$ cat config.mk
export PLATFORM = asap7
export DESIGN_NAME = seq_detector
export DESIGN_NICKNAME = d
export VERILOG_FILES = /design/src/rtl/seq_detector_pkg.sv /design/src/rtl/seq_match_counter.sv /design/src/rtl/seq_detector.sv
export SDC_FILE = /design/constraint.sdc
export NUM_CORES = 1
export LEC_CHECK = 0
export ABC_CLOCK_PERIOD_IN_PS = 217
export BUFFER_PORTS_ARGS = -buffer_cell BUFx2_ASAP7_75t_R
export CAP_MARGIN = 40
export CORE_MARGIN = 1
export CORE_UTILIZATION = 50
export CORNER = BC
export CTS_CLUSTER_SIZE = 14
export DETAILED_ROUTE_END_ITERATION = 12
export GPL_ROUTABILITY_DRIVEN = 0
export PLACE_DENSITY = 0.81
export SLEW_MARGIN = 10
export SYNTH_ARGS = -nofsm -noshare
export SYNTH_HDL_FRONTEND = slang
export SYNTH_SLANG_ARGS = --single-unit
$ cat constraint.sdc
# times in ps, capacitances in fF
create_clock -name clk -period 217 [get_ports clk]
set_input_delay 43.4 -clock clk [delete_from_list [all_inputs] [get_ports clk]]
set_output_delay 43.4 -clock clk [all_outputs]
set_load 5 [all_outputs]
$ cat src/rtl/seq_detector_pkg.sv
// ---------------------------------------------------------------------------
// seq_detector_pkg
//   Shared types and helpers for the serial pattern detector.
//   - state_t     : control FSM encoding (IDLE / FILL / HUNT)
//   - calc_len_w  : width needed to hold a pattern length 0..max_len
//   - sat_inc     : increment that holds at a given limit
//   Optional feature macro used by the detector: SEQDET_MASK_EN.
// ---------------------------------------------------------------------------
package seq_detector_pkg;

  typedef enum logic [1:0] {
    ST_IDLE = 2'd0,  // disarmed, no valid pattern
    ST_FILL = 2'd1,  // fewer than len bits seen since load or last match
    ST_HUNT = 2'd2   // history is full enough to compare every bit
  } state_t;

  // Width of a field able to hold every length from 0 up to max_len.
  function automatic int calc_len_w(input int max_len);
    return $clog2(max_len + 1);
  endfunction

  // Saturating increment. Operands are 32 bits wide, so callers narrower
  // than 32 bits cast in and out; counters wider than 32 bits are not
  // supported by this helper.
  function automatic logic [31:0] sat_inc(input logic [31:0] value,
                                          input logic [31:0] limit);
    return (value >= limit) ? limit : value + 32'd1;
  endfunction

endpackage : seq_detector_pkg

$ cat src/rtl/seq_match_counter.sv
// ---------------------------------------------------------------------------
// seq_match_counter
//   Saturating event counter. Clear has priority over increment, so a clear
//   arriving in the same cycle as an event leaves the count at zero.
//   Ports:
//     clk    in   clock, rising edge
//     rst_n  in   synchronous active-low reset
//     inc    in   count one event (holds at all-ones)
//     clr    in   force count to zero
//     cnt    out  CNT_W current count
// ---------------------------------------------------------------------------
module seq_match_counter
  import seq_detector_pkg::*;
#(
  parameter int CNT_W = 16
) (
  input  logic             clk,
  input  logic             rst_n,
  input  logic             inc,
  input  logic             clr,
  output logic [CNT_W-1:0] cnt
);

  localparam logic [31:0] CNT_MAX = 32'({CNT_W{1'b1}});

  logic [CNT_W-1:0] r_cnt;

  // NOTE: the reset is synchronous, so it lives inside the clocked branch and
  // is not in the sensitivity list; sequential state always uses <= so every
  // register samples pre-edge values regardless of statement order.
  always_ff @(posedge clk) begin
    if (!rst_n) begin
      r_cnt <= '0;
    end else if (clr) begin
      r_cnt <= '0;
    end else if (inc) begin
      r_cnt <= CNT_W'(sat_inc(32'(r_cnt), CNT_MAX));
    end
  end

  assign cnt = r_cnt;

endmodule : seq_match_counter

$ cat src/rtl/seq_detector.sv
// ---------------------------------------------------------------------------
// seq_detector
//   Runtime-programmable serial bit-pattern detector. Every qualified bit is
//   shifted into a history register; when the newest len bits equal the
//   loaded pattern a registered one-cycle pulse is raised on z and a
//   saturating match counter advances. Overlapping or non-overlapping
//   detection is chosen at load time.
//   Optional feature: define SEQDET_MASK_EN to add cfg_mask, a per-position
//   don't-care mask latched together with the pattern.
//   Ports:
//     clk          in   clock, rising edge
//     rst_n        in   synchronous active-low reset
//     in_valid     in   in_bit is sampled this cycle
//     in_bit       in   serial data bit
//     cfg_load     in   latch pattern/len/overlap(/mask), clear history
//     cfg_pattern  in   MAX_LEN pattern, bit len-1 received first
//     cfg_len      in   LEN_W pattern length (clamped to MAX_LEN, 0 disarms)
//     cfg_overlap  in   1 = overlapping detection
//     cfg_mask     in   MAX_LEN don't-care bits (SEQDET_MASK_EN only)
//     cnt_clr      in   clear the match counter (wins over a match)
//     z            out  one-cycle match pulse
//     match_cnt    out  CNT_W saturating match count
//     armed        out  a pattern with nonzero length is loaded
// ---------------------------------------------------------------------------
module seq_detector
  import seq_detector_pkg::*;
#(
  parameter int MAX_LEN = 8,
  parameter int CNT_W   = 16,
  parameter int LEN_W   = calc_len_w(MAX_LEN)
) (
  input  logic               clk,
  input  logic               rst_n,
  input  logic               in_valid,
  input  logic               in_bit,
  input  logic               cfg_load,
  input  logic [MAX_LEN-1:0] cfg_pattern,
  input  logic [LEN_W-1:0]   cfg_len,
  input  logic               cfg_overlap,
`ifdef SEQDET_MASK_EN
  input  logic [MAX_LEN-1:0] cfg_mask,
`endif
  input  logic               cnt_clr,
  output logic               z,
  output logic [CNT_W-1:0]   match_cnt,
  output logic               armed
);

  // Configuration registers
  logic [MAX_LEN-1:0] r_pat;
  logic [LEN_W-1:0]   r_len;
  logic               r_overlap;
`ifdef SEQDET_MASK_EN
  logic [MAX_LEN-1:0] r_mask;
`endif

  // Datapath and control registers
  logic [MAX_LEN-1:0] r_hist;
  logic [LEN_W-1:0]   r_fill;
  logic               r_z;
  state_t             r_state;

  // Combinational helpers
  state_t             w_state_next;
  logic [LEN_W-1:0]   w_len_clamped;
  logic [MAX_LEN-1:0] w_hist_shift;
  logic [LEN_W-1:0]   w_fill_next;
  logic               w_fill_done;
  logic [MAX_LEN-1:0] w_len_mask;
  logic [MAX_LEN-1:0] w_cmp_mask;
  logic               w_hit;
  logic               w_match;

  // Over-long lengths are clamped so a mis-programmed length still arms.
  assign w_len_clamped = (32'(cfg_len) > 32'(MAX_LEN)) ? LEN_W'(MAX_LEN) : cfg_len;

  // History as it will look after this cycle's bit. The top bit falls off;
  // the concatenation keeps every stored bit referenced before truncation.
  assign w_hist_shift = MAX_LEN'({r_hist, in_bit});
  assign w_fill_next  = LEN_W'(sat_inc(32'(r_fill), 32'(MAX_LEN)));
  assign w_fill_done  = (w_fill_next >= r_len);

  // Select only the low len positions of the history for comparison.
  // NOTE: combinational blocks assign a default first so no path leaves a
  // signal unassigned, which would otherwise infer a latch.
  always_comb begin
    w_len_mask = '0;
    for (int i = 0; i < MAX_LEN; i++) begin
      if (LEN_W'(i) < r_len) begin
        w_len_mask[i] = 1'b1;
      end
    end
  end

`ifdef SEQDET_MASK_EN
  assign w_cmp_mask = w_len_mask & ~r_mask;
`else
  assign w_cmp_mask = w_len_mask;
`endif

  assign w_hit = (((w_hist_shift ^ r_pat) & w_cmp_mask) == '0);

  // A load in the same cycle discards the bit, so it can never match. The
  // state guard matters because a zero-length config compares nothing and
  // would otherwise hit on every bit.
  assign w_match = in_valid && !cfg_load && (r_state != ST_IDLE) &&
                   w_hit && w_fill_done;

  // -------------------------------------------------------------------------
  // Control FSM: next-state logic
  // -------------------------------------------------------------------------
  always_comb begin
    w_state_next = r_state;
    if (cfg_load) begin
      w_state_next = (w_len_clamped == '0) ? ST_IDLE : ST_FILL;
    end else if (in_valid) begin
      case (r_state)
        ST_IDLE: w_state_next = ST_IDLE;
        ST_FILL: begin
          if (w_match) begin
            w_state_next = r_overlap ? ST_HUNT : ST_FILL;
          end else if (w_fill_done) begin
            w_state_next = ST_HUNT;
          end
        end
        ST_HUNT: begin
          if (w_match && !r_overlap) begin
            w_state_next = ST_FILL;
          end
        end
        default: w_state_next = ST_IDLE;
      endcase
    end
  end

  // -------------------------------------------------------------------------
  // Control FSM: state register
  // -------------------------------------------------------------------------
  always_ff @(posedge clk) begin
    if (!rst_n) begin
      r_state <= ST_IDLE;
    end else begin
      r_state <= w_state_next;
    end
  end

  // -------------------------------------------------------------------------
  // Configuration, history, fill counter and match pulse
  // -------------------------------------------------------------------------
  always_ff @(posedge clk) begin
    if (!rst_n) begin
      r_pat     <= '0;
      r_len     <= '0;
      r_overlap <= 1'b0;
`ifdef SEQDET_MASK_EN
      r_mask    <= '0;
`endif
      r_hist    <= '0;
      r_fill    <= '0;
      r_z       <= 1'b0;
    end else begin
      // w_match is already low on idle and load cycles, so the pulse
      // self-clears after one cycle.
      r_z <= w_match;
      if (cfg_load) begin
        r_pat     <= cfg_pattern;
        r_len     <= w_len_clamped;
        r_overlap <= cfg_overlap;
`ifdef SEQDET_MASK_EN
        r_mask    <= cfg_mask;
`endif
        r_hist    <= '0;
        r_fill    <= '0;
      end else if (in_valid) begin
        if (w_match && !r_overlap) begin
          // Non-overlapping: the matched bits may not start the next match.
          r_hist <= '0;
          r_fill <= '0;
        end else begin
          r_hist <= w_hist_shift;
          r_fill <= w_fill_next;
        end
      end
    end
  end

  // -------------------------------------------------------------------------
  // Match counter (updates on the same edge as z)
  // -------------------------------------------------------------------------
  seq_match_counter #(
    .CNT_W (CNT_W)
  ) u_match_counter (
    .clk   (clk),
    .rst_n (rst_n),
    .inc   (w_match),
    .clr   (cnt_clr),
    .cnt   (match_cnt)
  );

  assign z     = r_z;
  assign armed = (r_state != ST_IDLE);

endmodule : seq_detector

==> results of run 1 <==
layout by cell type (no fill, tap or decap), types with 3 or more instances in the layout:
cell,count
OR5x1,3
BUFx6f,5
NOR2x1,15
NAND3x1,3
OA21x2,17
AND3x1,8
OA211x2,29
OR2x2,7
DFFHQNx1,40
INVx1,37
AND4x1,3
AO21x1,9
XOR2x2,7
OR2x4,3
BUFx2,41
AO32x1,4
DFFHQNx2,3
OAI21x1,8
NAND2x1,20
BUFx3,58
AO22x1,3
OR4x1,3
AND2x2,10
OR3x1,15
OA31x2,3
registers in the layout (all words and copies together) (netlist names):
name                 count
r_overlap                1
r_pat                    8
u_match_counter.cnt     16
r_fill                   4
r_hist                   7
z                        1
r_len                    4
r_state                  2
area by class of cell:
class	count	area [um^2]
tap	62	1.81
clock buffer	8	1.47
multi-input combinational	189	20.6
fill	356	24.2
inverter	40	1.81
sequential	43	12.6
timing repair buffer	99	8.43
worst paths after layout:
kind | startpoint | end | slack, ps | depth (start not counted)
min reg2reg | u_match_counter.cnt[12] | u_match_counter.cnt[12] | 53 | 2
max | r_fill[2] | u_match_counter.cnt[9] | -18 | 7
max reg2reg | r_fill[2] | u_match_counter.cnt[9] | -18 | 7
min | cfg_pattern[7] | r_pat[7] | 19 | 2
per-stage QoR:
stage / setup TNS [ps] / setup WS (ps) / cells
CTS: -278 / -20.8 / 439
detailed placement: -741 / -32.9 / 424
global route: -405 / -22.8 / 441
finish: -293 / -17.8 / 441
floorplan: -331 / -31.3 / 290
global placement: -660 / -29.4 / 424
routing by layer:
layer,track usage (%),up-vias
M5,3.21,0
M4,2.06,32
M6,0,0
M1,-,1179
M7,0,-
M2,17.6,1562
M3,17.2,136
worst max-delay path, delay by kind of cell, from the launching register on:
family	cells	cell delay, ps
simple gates	4	88
compound gates	2	59
flops	1	49
xor+xnor	1	25
power groups by stage:
| stage | logic [uW] | clock network [uW] | registers [uW] |
|---|---|---|---|
| 2_1_floorplan | 68.0 | 0 | 325 |
| 3_3_place_gp | 96.9 | 0 | 324 |
| 3_5_place_dp | 97.7 | 0 | 324 |
| 4_1_cts | 102 | 294 | 313 |
| 5_1_grt | 106 | 303 | 314 |
| 6_report | 102 | 294 | 313 |
kinds of logic after synthesis:
| kind of cell | Yosys count | share of synthesized area (%) |
|---|---|---|
| AO/OA/AOI/OAI | 84 | 27.7 |
| XOR/XNOR | 9 | 3.97 |
| adder cells (fa/ha/maj) | 1 | 0.361 |
| buffers and inverters | 58 | 9.07 |
| flip-flops | 43 | 34.5 |
| AND/OR/NAND/NOR | 95 | 24.4 |
repair_timing:
action / CTS / global route
pin swaps: 22 / 10
endpoints found under the setup margin: 26 / 27
resized for setup: 9 / 2
setup buffers: 7 / 3
gates cloned: 0 / 0
hold buffers: 0 / 0
==> run summary, run 1 <==
first drt pass iteration count: 4
global-route wire length before repair: 1210 um
total power per unit cell area: 15200 nW/um^2
Static Leakage: 0.0349 uW
routed wire length per instance: 1.63 um
arrival time at the worst endpoint: 265 ps
CTS H-tree lvls: 2
post-route total power: 710 uW
Setup Skew: 4.50 ps
total placed instance area: 44.2 um^2
placed wire-length estimate after detailed placement: 526 um
M3 WL post-DR: 371 um
reported max-cap violation count: 0
width of the die: 10.5 um
commonest register cell after synthesis: DFFHQNx1
DIE AREA: 111 um^2
Synth Instances: 290
largest fanout on the critical path: 5
I/O pin total: 37
detailed-route DRC error count: 0
list of cells traversed by the critical path: OR3x1 > AND3x1 > XNOR2x2 > AO221x2 > AO221x1 > OR5x1 > NAND3x1
final hold slack: 18.8 ps
post-route minimum period: 235 ps
share of the core filled with cells in the final layout: 65.9%
type of element capturing the critical path: flip-flop
# nets final: 397
buffer type at the clock tree root: BUFx2
transition at the pin with the smallest max-transition slack: 55.7 ps
DRT M2 WL: 262 um
longest individual stage delay on the worst path: 49 ps
Synthesized Nets: 309
violated checks: negative setup slack
routed vias/inst: 6.60
routed length on M4: 48 um
number of pins exceeding their max-slew limit in the final report: 0
Clock power frac: 41.5%
fraction of final layout cells sized beyond drive strength 1: 53.3%
critical setup path kind: flip-flop to flip-flop
number of clock sinks: 43
share of flip-flops with an asynchronous set or reset: 0%
Overall Global Routing Usage: 8.26%
#FFs+latches synth: 43
number of global-route vias before repair: 2795
fraction of the cycle the final worst path needs: 108%
total congestion overflow after global routing: 0
first-iteration detailed-routing DRC count: 57
cell type contributing the most total cell area after synthesis: DFFHQNx1
via count of the routed design: 2909
CTS tree: built
number of buffers between clock root and the deepest sink: 2
combinational cell fraction of total power: 14.4%
final-report setup violation count: 26
Net Sw Power: 163 uW
Cell variety after synth: 36
number of diodes: 0
total clock buffers created by CTS: 5
most repeated cell in the gate-level netlist after synthesis: DFFHQNx1
sequential area share after synthesis: 34.5%
maximum number of pins on one net before global-route repair: 26
worst min-delay path category: input pin to flip-flop
area share of the largest cell type after synthesis: 34.5%
die height: 10.5 um
top achievable clock speed: 4260 MHz
switching share of total power: 22.9%
Syn Std Cell Area: 36.3 um^2
Placeable Area: 71.0 um^2
slowest stage cell on the critical path: DFFHQNx1
Area growth syn-to-layout: 28.6%
Post-Synthesis Mean Instance Area: 0.125 um^2
kind of launch point of the worst setup path: flip-flop
count of yosys warnings during synthesis: 1
routed wire length: 718 um
highest ir drop seen on vdd: 4.56 mV
CTS clk-pin slew, worst paths: 32 ps
Flop pwr share: 44.1%
initial core utilization: 51.2%
number of endpoints with negative hold slack in the final report: 0
result of the run: complete, but fails checks
I/O Buffers: 36
Internal Power: 547 uW
WP data required: 248 ps
Final ANT Viol Nets: 0
count of standard-cell rows: 31
crit path setup slack, layout: -17.8 ps
clock network latency to the later pin of the worst-skew pair: 42 ps
highest layer used for signal routing: M5
summed area of non-filler cells in the final layout: 46.7 um^2
leading cell types by count after synthesis: DFFHQNx1 (43), INVx1 (40), OA211x2 (29), NAND2x1 (22), OA21x2 (17)
Area contributors post-synth: DFFHQNx1 (35%), OA211x2 (9.3%), NAND2x1 (5.3%)
RSZ-0062 raised after global routing: yes
Max-slew headroom: 82.6%
No activity file was read; power rests on OpenSTA's default activity.
==> inputs of run 2 (changes only) <==
- SKIP_CTS_REPAIR_TIMING: default -> 1
==> run 2 against run 1 <==
The flow still finishes with violations (negative setup slack); largest power group unchanged; core utilization decreased by 0.72 points; critical path type unchanged; routed wire length decreased by 2.6%; setup slack got worse by 12 ps; first-iteration DRC count decreased by 5.3%; total power decreased by 0.42%; register-to-register slack got worse by 12 ps; combinational power about the same; die area unchanged; non-clock buffer count decreased by 5.
==> run summary, run 2 (synthesis results as in run 1) <==
detailed-route DRC error count: 0 (unchanged)
commonest non-fill, non-tap cells in the layout: BUFx3 (54), BUFx2 (41), DFFHQNx1 (40)
# nets final: 392 (-1.3%)
slowest stage cell on the critical path: DFFHQNx2
count of standard-cell rows: 31 (unchanged)
Worst setup startpoint: u_match_counter.cnt[0]
category of cells accounting for the largest share of critical-path delay: simple AND/OR/NAND/NOR gates
placed wire-length estimate after detailed placement: 526 um (unchanged)
violated checks: negative setup slack
crit path setup slack, layout: -29.6 ps (-11.8 ps)
worst min-delay path category: input pin to flip-flop
DIE AREA: 111 um^2 (unchanged)
kind of launch point of the worst setup path: flip-flop
Placeable Area: 71.0 um^2 (unchanged)
largest fanout on the critical path: 6 (+1)
number of pins exceeding their max-slew limit in the final report: 0 (unchanged)
list of cells traversed by the critical path: OR5x1 > OR3x2 > OR3x1 > OR2x2 > AO221x1 > BUFx3 > OA22x2 > NAND3x1
Static Leakage: 0.0340 uW (-2.5%)
total clock buffers created by CTS: 5 (unchanged)
transition at the pin with the smallest max-transition slack: 55.8 ps (+0.0742 ps)
WP data required: 248 ps (about the same)
reported max-cap violation count: 0 (unchanged)
Setup Skew: 4.59 ps (+0.0923 ps)
critical setup path kind: flip-flop to flip-flop
buffer type at the clock tree root: BUFx2
flip-flop count of the largest register, all copies and words added: 16 (unchanged)
total congestion overflow after global routing: 0 (unchanged)
result of the run: complete, but fails checks
total power per unit cell area: 15300 nW/um^2 (+0.68%)
post-route minimum period: 247 ps (+11.8 ps)
first drt pass iteration count: 3 (-1)
final-report setup violation count: 26 (unchanged)
maximum number of pins on one net before global-route repair: 26 (unchanged)
routed vias/inst: 6.65 (+0.83%)
fraction of the cycle the final worst path needs: 114% (+5.4 points)
I/O Buffers: 36 (unchanged)
source of the worst register-to-register timing path: u_match_counter.cnt[0]
die height: 10.5 um (unchanged)
top achievable clock speed: 4060 MHz (-4.8%)
number of clock sinks: 43 (unchanged)
arrival time at the worst endpoint: 278 ps (+12 ps)
routed wire length: 699 um (-2.6%)
hold-critical path depth: 2 (unchanged)
CTS H-tree lvls: 2 (unchanged)
Hold Path End: r_pat[7]
final hold slack: 18.6 ps (-0.182 ps)
setup slack of the worst register-to-register path: -30 ps (-12 ps)
routed wire length per instance: 1.60 um (-1.5%)
worst hold path startpoint: cfg_pattern[7]
worst-case reg-to-reg path depth: 8 (+1)
I/O pin total: 37 (unchanged)
number of diodes: 0 (unchanged)
pre-CTS setup slack: -32.9 ps (unchanged)
number of endpoints with negative hold slack in the final report: 0 (unchanged)
CTS tree: built
most common cell after layout, fill and taps aside: BUFx3
initial core utilization: 51.2% (unchanged)
clock network latency to the later pin of the worst-skew pair: 42 ps (about the same)
number of buffers between clock root and the deepest sink: 2 (unchanged)
CTS clk-pin slew, worst paths: 32 ps (about the same)
Max-slew headroom: 82.6% (about the same)
RSZ-0062 raised after global routing: yes
buffering stage count on the worst path with inverters included: 1 (+1)
Area growth syn-to-layout: 27.2%
Critical R2R Capture: u_match_counter.cnt[9]
via count of the routed design: 2900 (-0.31%)
type of element capturing the critical path: flip-flop
number of global-route vias before repair: 2727 (-2.4%)
width of the die: 10.5 um (unchanged)
first-iteration detailed-routing DRC count: 54 (-5.3%)
longest individual stage delay on the worst path: 46 ps (-3 ps)
post-route total power: 707 uW (-0.42%)
Final ANT Viol Nets: 0 (unchanged)
highest ir drop seen on vdd: 4.45 mV (-2.4%)
fraction of final layout cells sized beyond drive strength 1: 52.7% (-0.62 points)
Overall Global Routing Usage: 7.99% (-0.27 points)
global-route wire length before repair: 1170 um (-3.4%)
run 2: cell types whose count changed in the layout (fill, tap and decap cells not counted):
cell / previous run / this run
BUFx3: 58 / 54
BUFx6f: 5 / 4
INVx2: 2 / 3
INVx3: 1 / 0
run 2: cell type report:
class                      count  area (um^2)
inverter                      40         1.79
multi-input combinational    189         20.6
tap                           62         1.81
fill                         363         24.7
clock buffer                   8         1.47
timing repair buffer          94         7.93
sequential                    43         12.6
run 2: worst reg2reg max path, delay by kind of cell (launching register included):
kind | cells | stage delay [ps]
simple gates | 5 | 127
flops | 1 | 46
compound gates | 2 | 46
buf+inv | 1 | 17
run 2: per-layer routing:
| layer | vias to the layer above | track usage (%) | wire length [um] |
|---|---|---|---|
| M1 | 1169 | - | - |
| M2 | 1543 | 16.9 | 263 |
| M3 | 156 | 16.6 | 354 |
| M4 | 32 | 2.06 | 46 |
| M5 | 0 | 3.21 | 35 |
| M6 | 0 | 0 | 0 |
| M7 | - | 0 | 0 |
run 2: how the worst max path moves through the flow:
stage,to,slack (ps),cells past startpoint
floorplan,u_match_counter.cnt[13],-31,8
global placement,r_hist[0],-29,9
detailed placement,r_hist[0],-33,9
CTS,u_match_counter.cnt[9],-33,8
global route,u_match_counter.cnt[9],-38,8
finish,u_match_counter.cnt[9],-30,8
run 2: per-stage QoR:
stage / instances / area [um^2] / util (%) / setup TNS [ps]
finish: 436 / 46.2 / 65.1 / -388
global route: 436 / 46.2 / 65.1 / -509
detailed placement: 424 / 44.2 / 62.3 / -741
global placement: 424 / 44.2 / 62.3 / -660
floorplan: 290 / 36.5 / - / -331
CTS: 432 / 45.7 / 64.3 / -496
run 2: power by group:
part	internal, uW	leakage, uW	switching, uW
Combinational	54.9	0.0255	45.5
Clock	186	0.00136	108
Sequential	305	0.00716	7.39
==> inputs of run 3 (changes only) <==
==> constraint.sdc (replaced) <==
# times in ps, capacitances in fF
create_clock -name clk -period 217 [get_ports clk]
set_input_delay 10.85 -clock clk [delete_from_list [all_inputs] [get_ports clk]]
set_output_delay 10.85 -clock clk [all_outputs]
set_load 5 [all_outputs]
==> run 3 against run 2 <==
The run still ends with negative setup slack unresolved; clock skew increased by 0.35 ps; non-clock buffer count increased by 20; maximum frequency increased by 4.6%; global-route usage decreased by 0.068 points; final area increased by 2.7%.
==> run summary, run 3 (synthesis results as in run 1) <==
result of the run: complete, but fails checks
violated checks: negative setup slack
category of cells accounting for the largest share of critical-path delay: simple AND/OR/NAND/NOR gates
Setup Skew: 4.94 ps (+0.349 ps)
Area growth syn-to-layout: 30.6%
routed wire length: 727 um (+4.0%)
kind of launch point of the worst setup path: flip-flop
worst hold path startpoint: rst_n
longest individual stage delay on the worst path: 43 ps (-3 ps)
# nets final: 412 (+5.1%)
setup slack of the worst register-to-register path: -19 ps (+11 ps)
number of buffers between clock root and the deepest sink: 2 (unchanged)
slowest stage cell on the critical path: DFFHQNx1
total clock buffers created by CTS: 5 (unchanged)
worst-case reg-to-reg path depth: 8 (unchanged)
routed wire length per instance: 1.59 um (-0.56%)
total power per unit cell area: 13400 nW/um^2 (-12%)
reported max-cap violation count: 0 (unchanged)
final total negative setup slack: -290 ps (+97.9 ps)
RSZ-0062 raised after global routing: yes
via count of the routed design: 2999 (+3.4%)
buffer type at the clock tree root: BUFx2
Hold Path End: z
I/O pin total: 37 (unchanged)
first drt pass iteration count: 4 (+1)
top achievable clock speed: 4240 MHz (+4.6%)
summed area of non-filler cells in the final layout: 47.5 um^2 (+2.7%)
maximum number of pins on one net before global-route repair: 26 (unchanged)
fraction of final layout cells sized beyond drive strength 1: 55.6% (+2.9 points)
list of cells traversed by the critical path: OR5x1 > OR3x2 > OR3x1 > OR2x2 > AO221x1 > BUFx3 > OA22x2 > NAND3x1
initial core utilization: 51.2% (unchanged)
total congestion overflow after global routing: 0 (unchanged)
Fillers: 369 (+1.7%)
total placed instance area: 43.8 um^2 (-0.79%)
first-iteration detailed-routing DRC count: 57 (+5.6%)
Worst setup startpoint: u_match_counter.cnt[3]
arrival time at the worst endpoint: 267 ps (-11 ps)
I/O Buffers: 36 (unchanged)
highest ir drop seen on vdd: 4.22 mV (-5.2%)
critical setup path kind: flip-flop to flip-flop
most common cell after layout, fill and taps aside: BUFx2
global-route wire length before repair: 1150 um (-1.5%)
commonest non-fill, non-tap cells in the layout: BUFx2 (63), BUFx3 (50), DFFHQNx1 (40)
fraction of the cycle the final worst path needs: 109% (-5.0 points)
source of the worst register-to-register timing path: u_match_counter.cnt[3]
width of the die: 10.5 um (unchanged)
final-report setup violation count: 25 (-3.8%)
number of endpoints with negative hold slack in the final report: 0 (unchanged)
CTS H-tree lvls: 2 (unchanged)
detailed-route DRC error count: 0 (unchanged)
CTS tree: built
Placeable Area: 71.0 um^2 (unchanged)
Critical R2R Capture: u_match_counter.cnt[9]
final hold slack: 3.36 ps (-15.3 ps)
hold-critical path depth: 2 (unchanged)
placed wire-length estimate after detailed placement: 534 um (+1.6%)
Static Leakage: 0.0347 uW (+2.1%)
WP data required: 248 ps (about the same)
post-route minimum period: 236 ps (-10.9 ps)
number of global-route vias before repair: 2615 (-4.1%)
worst min-delay path category: input pin to flip-flop
flip-flop count of the largest register, all copies and words added: 16 (unchanged)
buffering stage count on the worst path with inverters included: 1 (unchanged)
post-route total power: 638 uW (-9.8%)
number of diodes: 0 (unchanged)
type of element capturing the critical path: flip-flop
number of clock sinks: 43 (unchanged)
Overall Global Routing Usage: 7.93% (-0.068 points)
count of standard-cell rows: 31 (unchanged)
DIE AREA: 111 um^2 (unchanged)
largest fanout on the critical path: 3 (-3)
Final ANT Viol Nets: 0 (unchanged)
routed vias/inst: 6.58 (-1.1%)
number of pins exceeding their max-slew limit in the final report: 0 (unchanged)
Max-slew headroom: 82.2% (-0.38 points)
CTS clk-pin slew, worst paths: 32 ps (about the same)
crit path setup slack, layout: -18.7 ps (+10.9 ps)
transition at the pin with the smallest max-transition slack: 57.0 ps (+1.21 ps)
die height: 10.5 um (unchanged)
clock network latency to the later pin of the worst-skew pair: 42 ps (about the same)
==> run 3: changes by cell type in the layout (fill, tap and decap cells not counted), sizes merged <==
cell	change
BUF	+19
INV	+1
==> run 3: cell type report <==
cell class	instances	area (um^2)	share of cell area (%)
timing repair buffer	114	9.48	20.0
multi-input combinational	189	20.7	43.7
inverter	40	1.82	3.84
clock inverter	1	0.102	0.215
sequential	43	12.6	26.5
tap	62	1.81	3.81
clock buffer	7	0.919	1.94
==> run 3: worst reg2reg max path, stage delays in order, from the launching register on <==
cell      delay [ps]
DFFHQNx1          43
OR5x1             37
OR3x2             27
OR3x1             24
OR2x2             18
AO221x1           28
BUFx3             18
OA22x2            18
NAND3x1           12
==> run 3: layer usage <==
metal / vias to the layer above / routed length [um] / GRT usage (%)
M4: 36 / 65 / 1.87
M6: 0 / 0 / 0
M2: 1571 / 259 / 17.5
M7: - / 0 / 0
M1: 1209 / - / -
M5: 0 / 29 / 3.06
M3: 183 / 372 / 16.1
==> run 3: through the flow <==
step           cells  utilization, %  setup slack (ps)
5_1_grt          456            66.9             -24.7
6_report         456            66.9             -18.7
3_3_place_gp     420            61.8             -17.2
4_1_cts          428            63.2             -20.4
2_1_floorplan    290               -             -31.3
3_5_place_dp     420            61.8             -20.7
==> run 3: how the worst max path moves through the flow <==
| stage | end | slack (ps) | cells after the start |
|---|---|---|---|
| CTS | u_match_counter.cnt[4] | -20 | 8 |
| detailed placement | r_hist[0] | -21 | 8 |
| global route | u_match_counter.cnt[9] | -25 | 8 |
| global placement | r_hist[4] | -17 | 8 |
| finish | u_match_counter.cnt[9] | -19 | 8 |
| floorplan | u_match_counter.cnt[13] | -31 | 8 |
==> run 3: power breakdown <==
group,internal [uW],leakage [uW],switching [uW],total [uW]
combinational,60.8,0.0267,48.1,109
sequential,305,0.00716,7.80,313
clock,108,0.000843,108,216
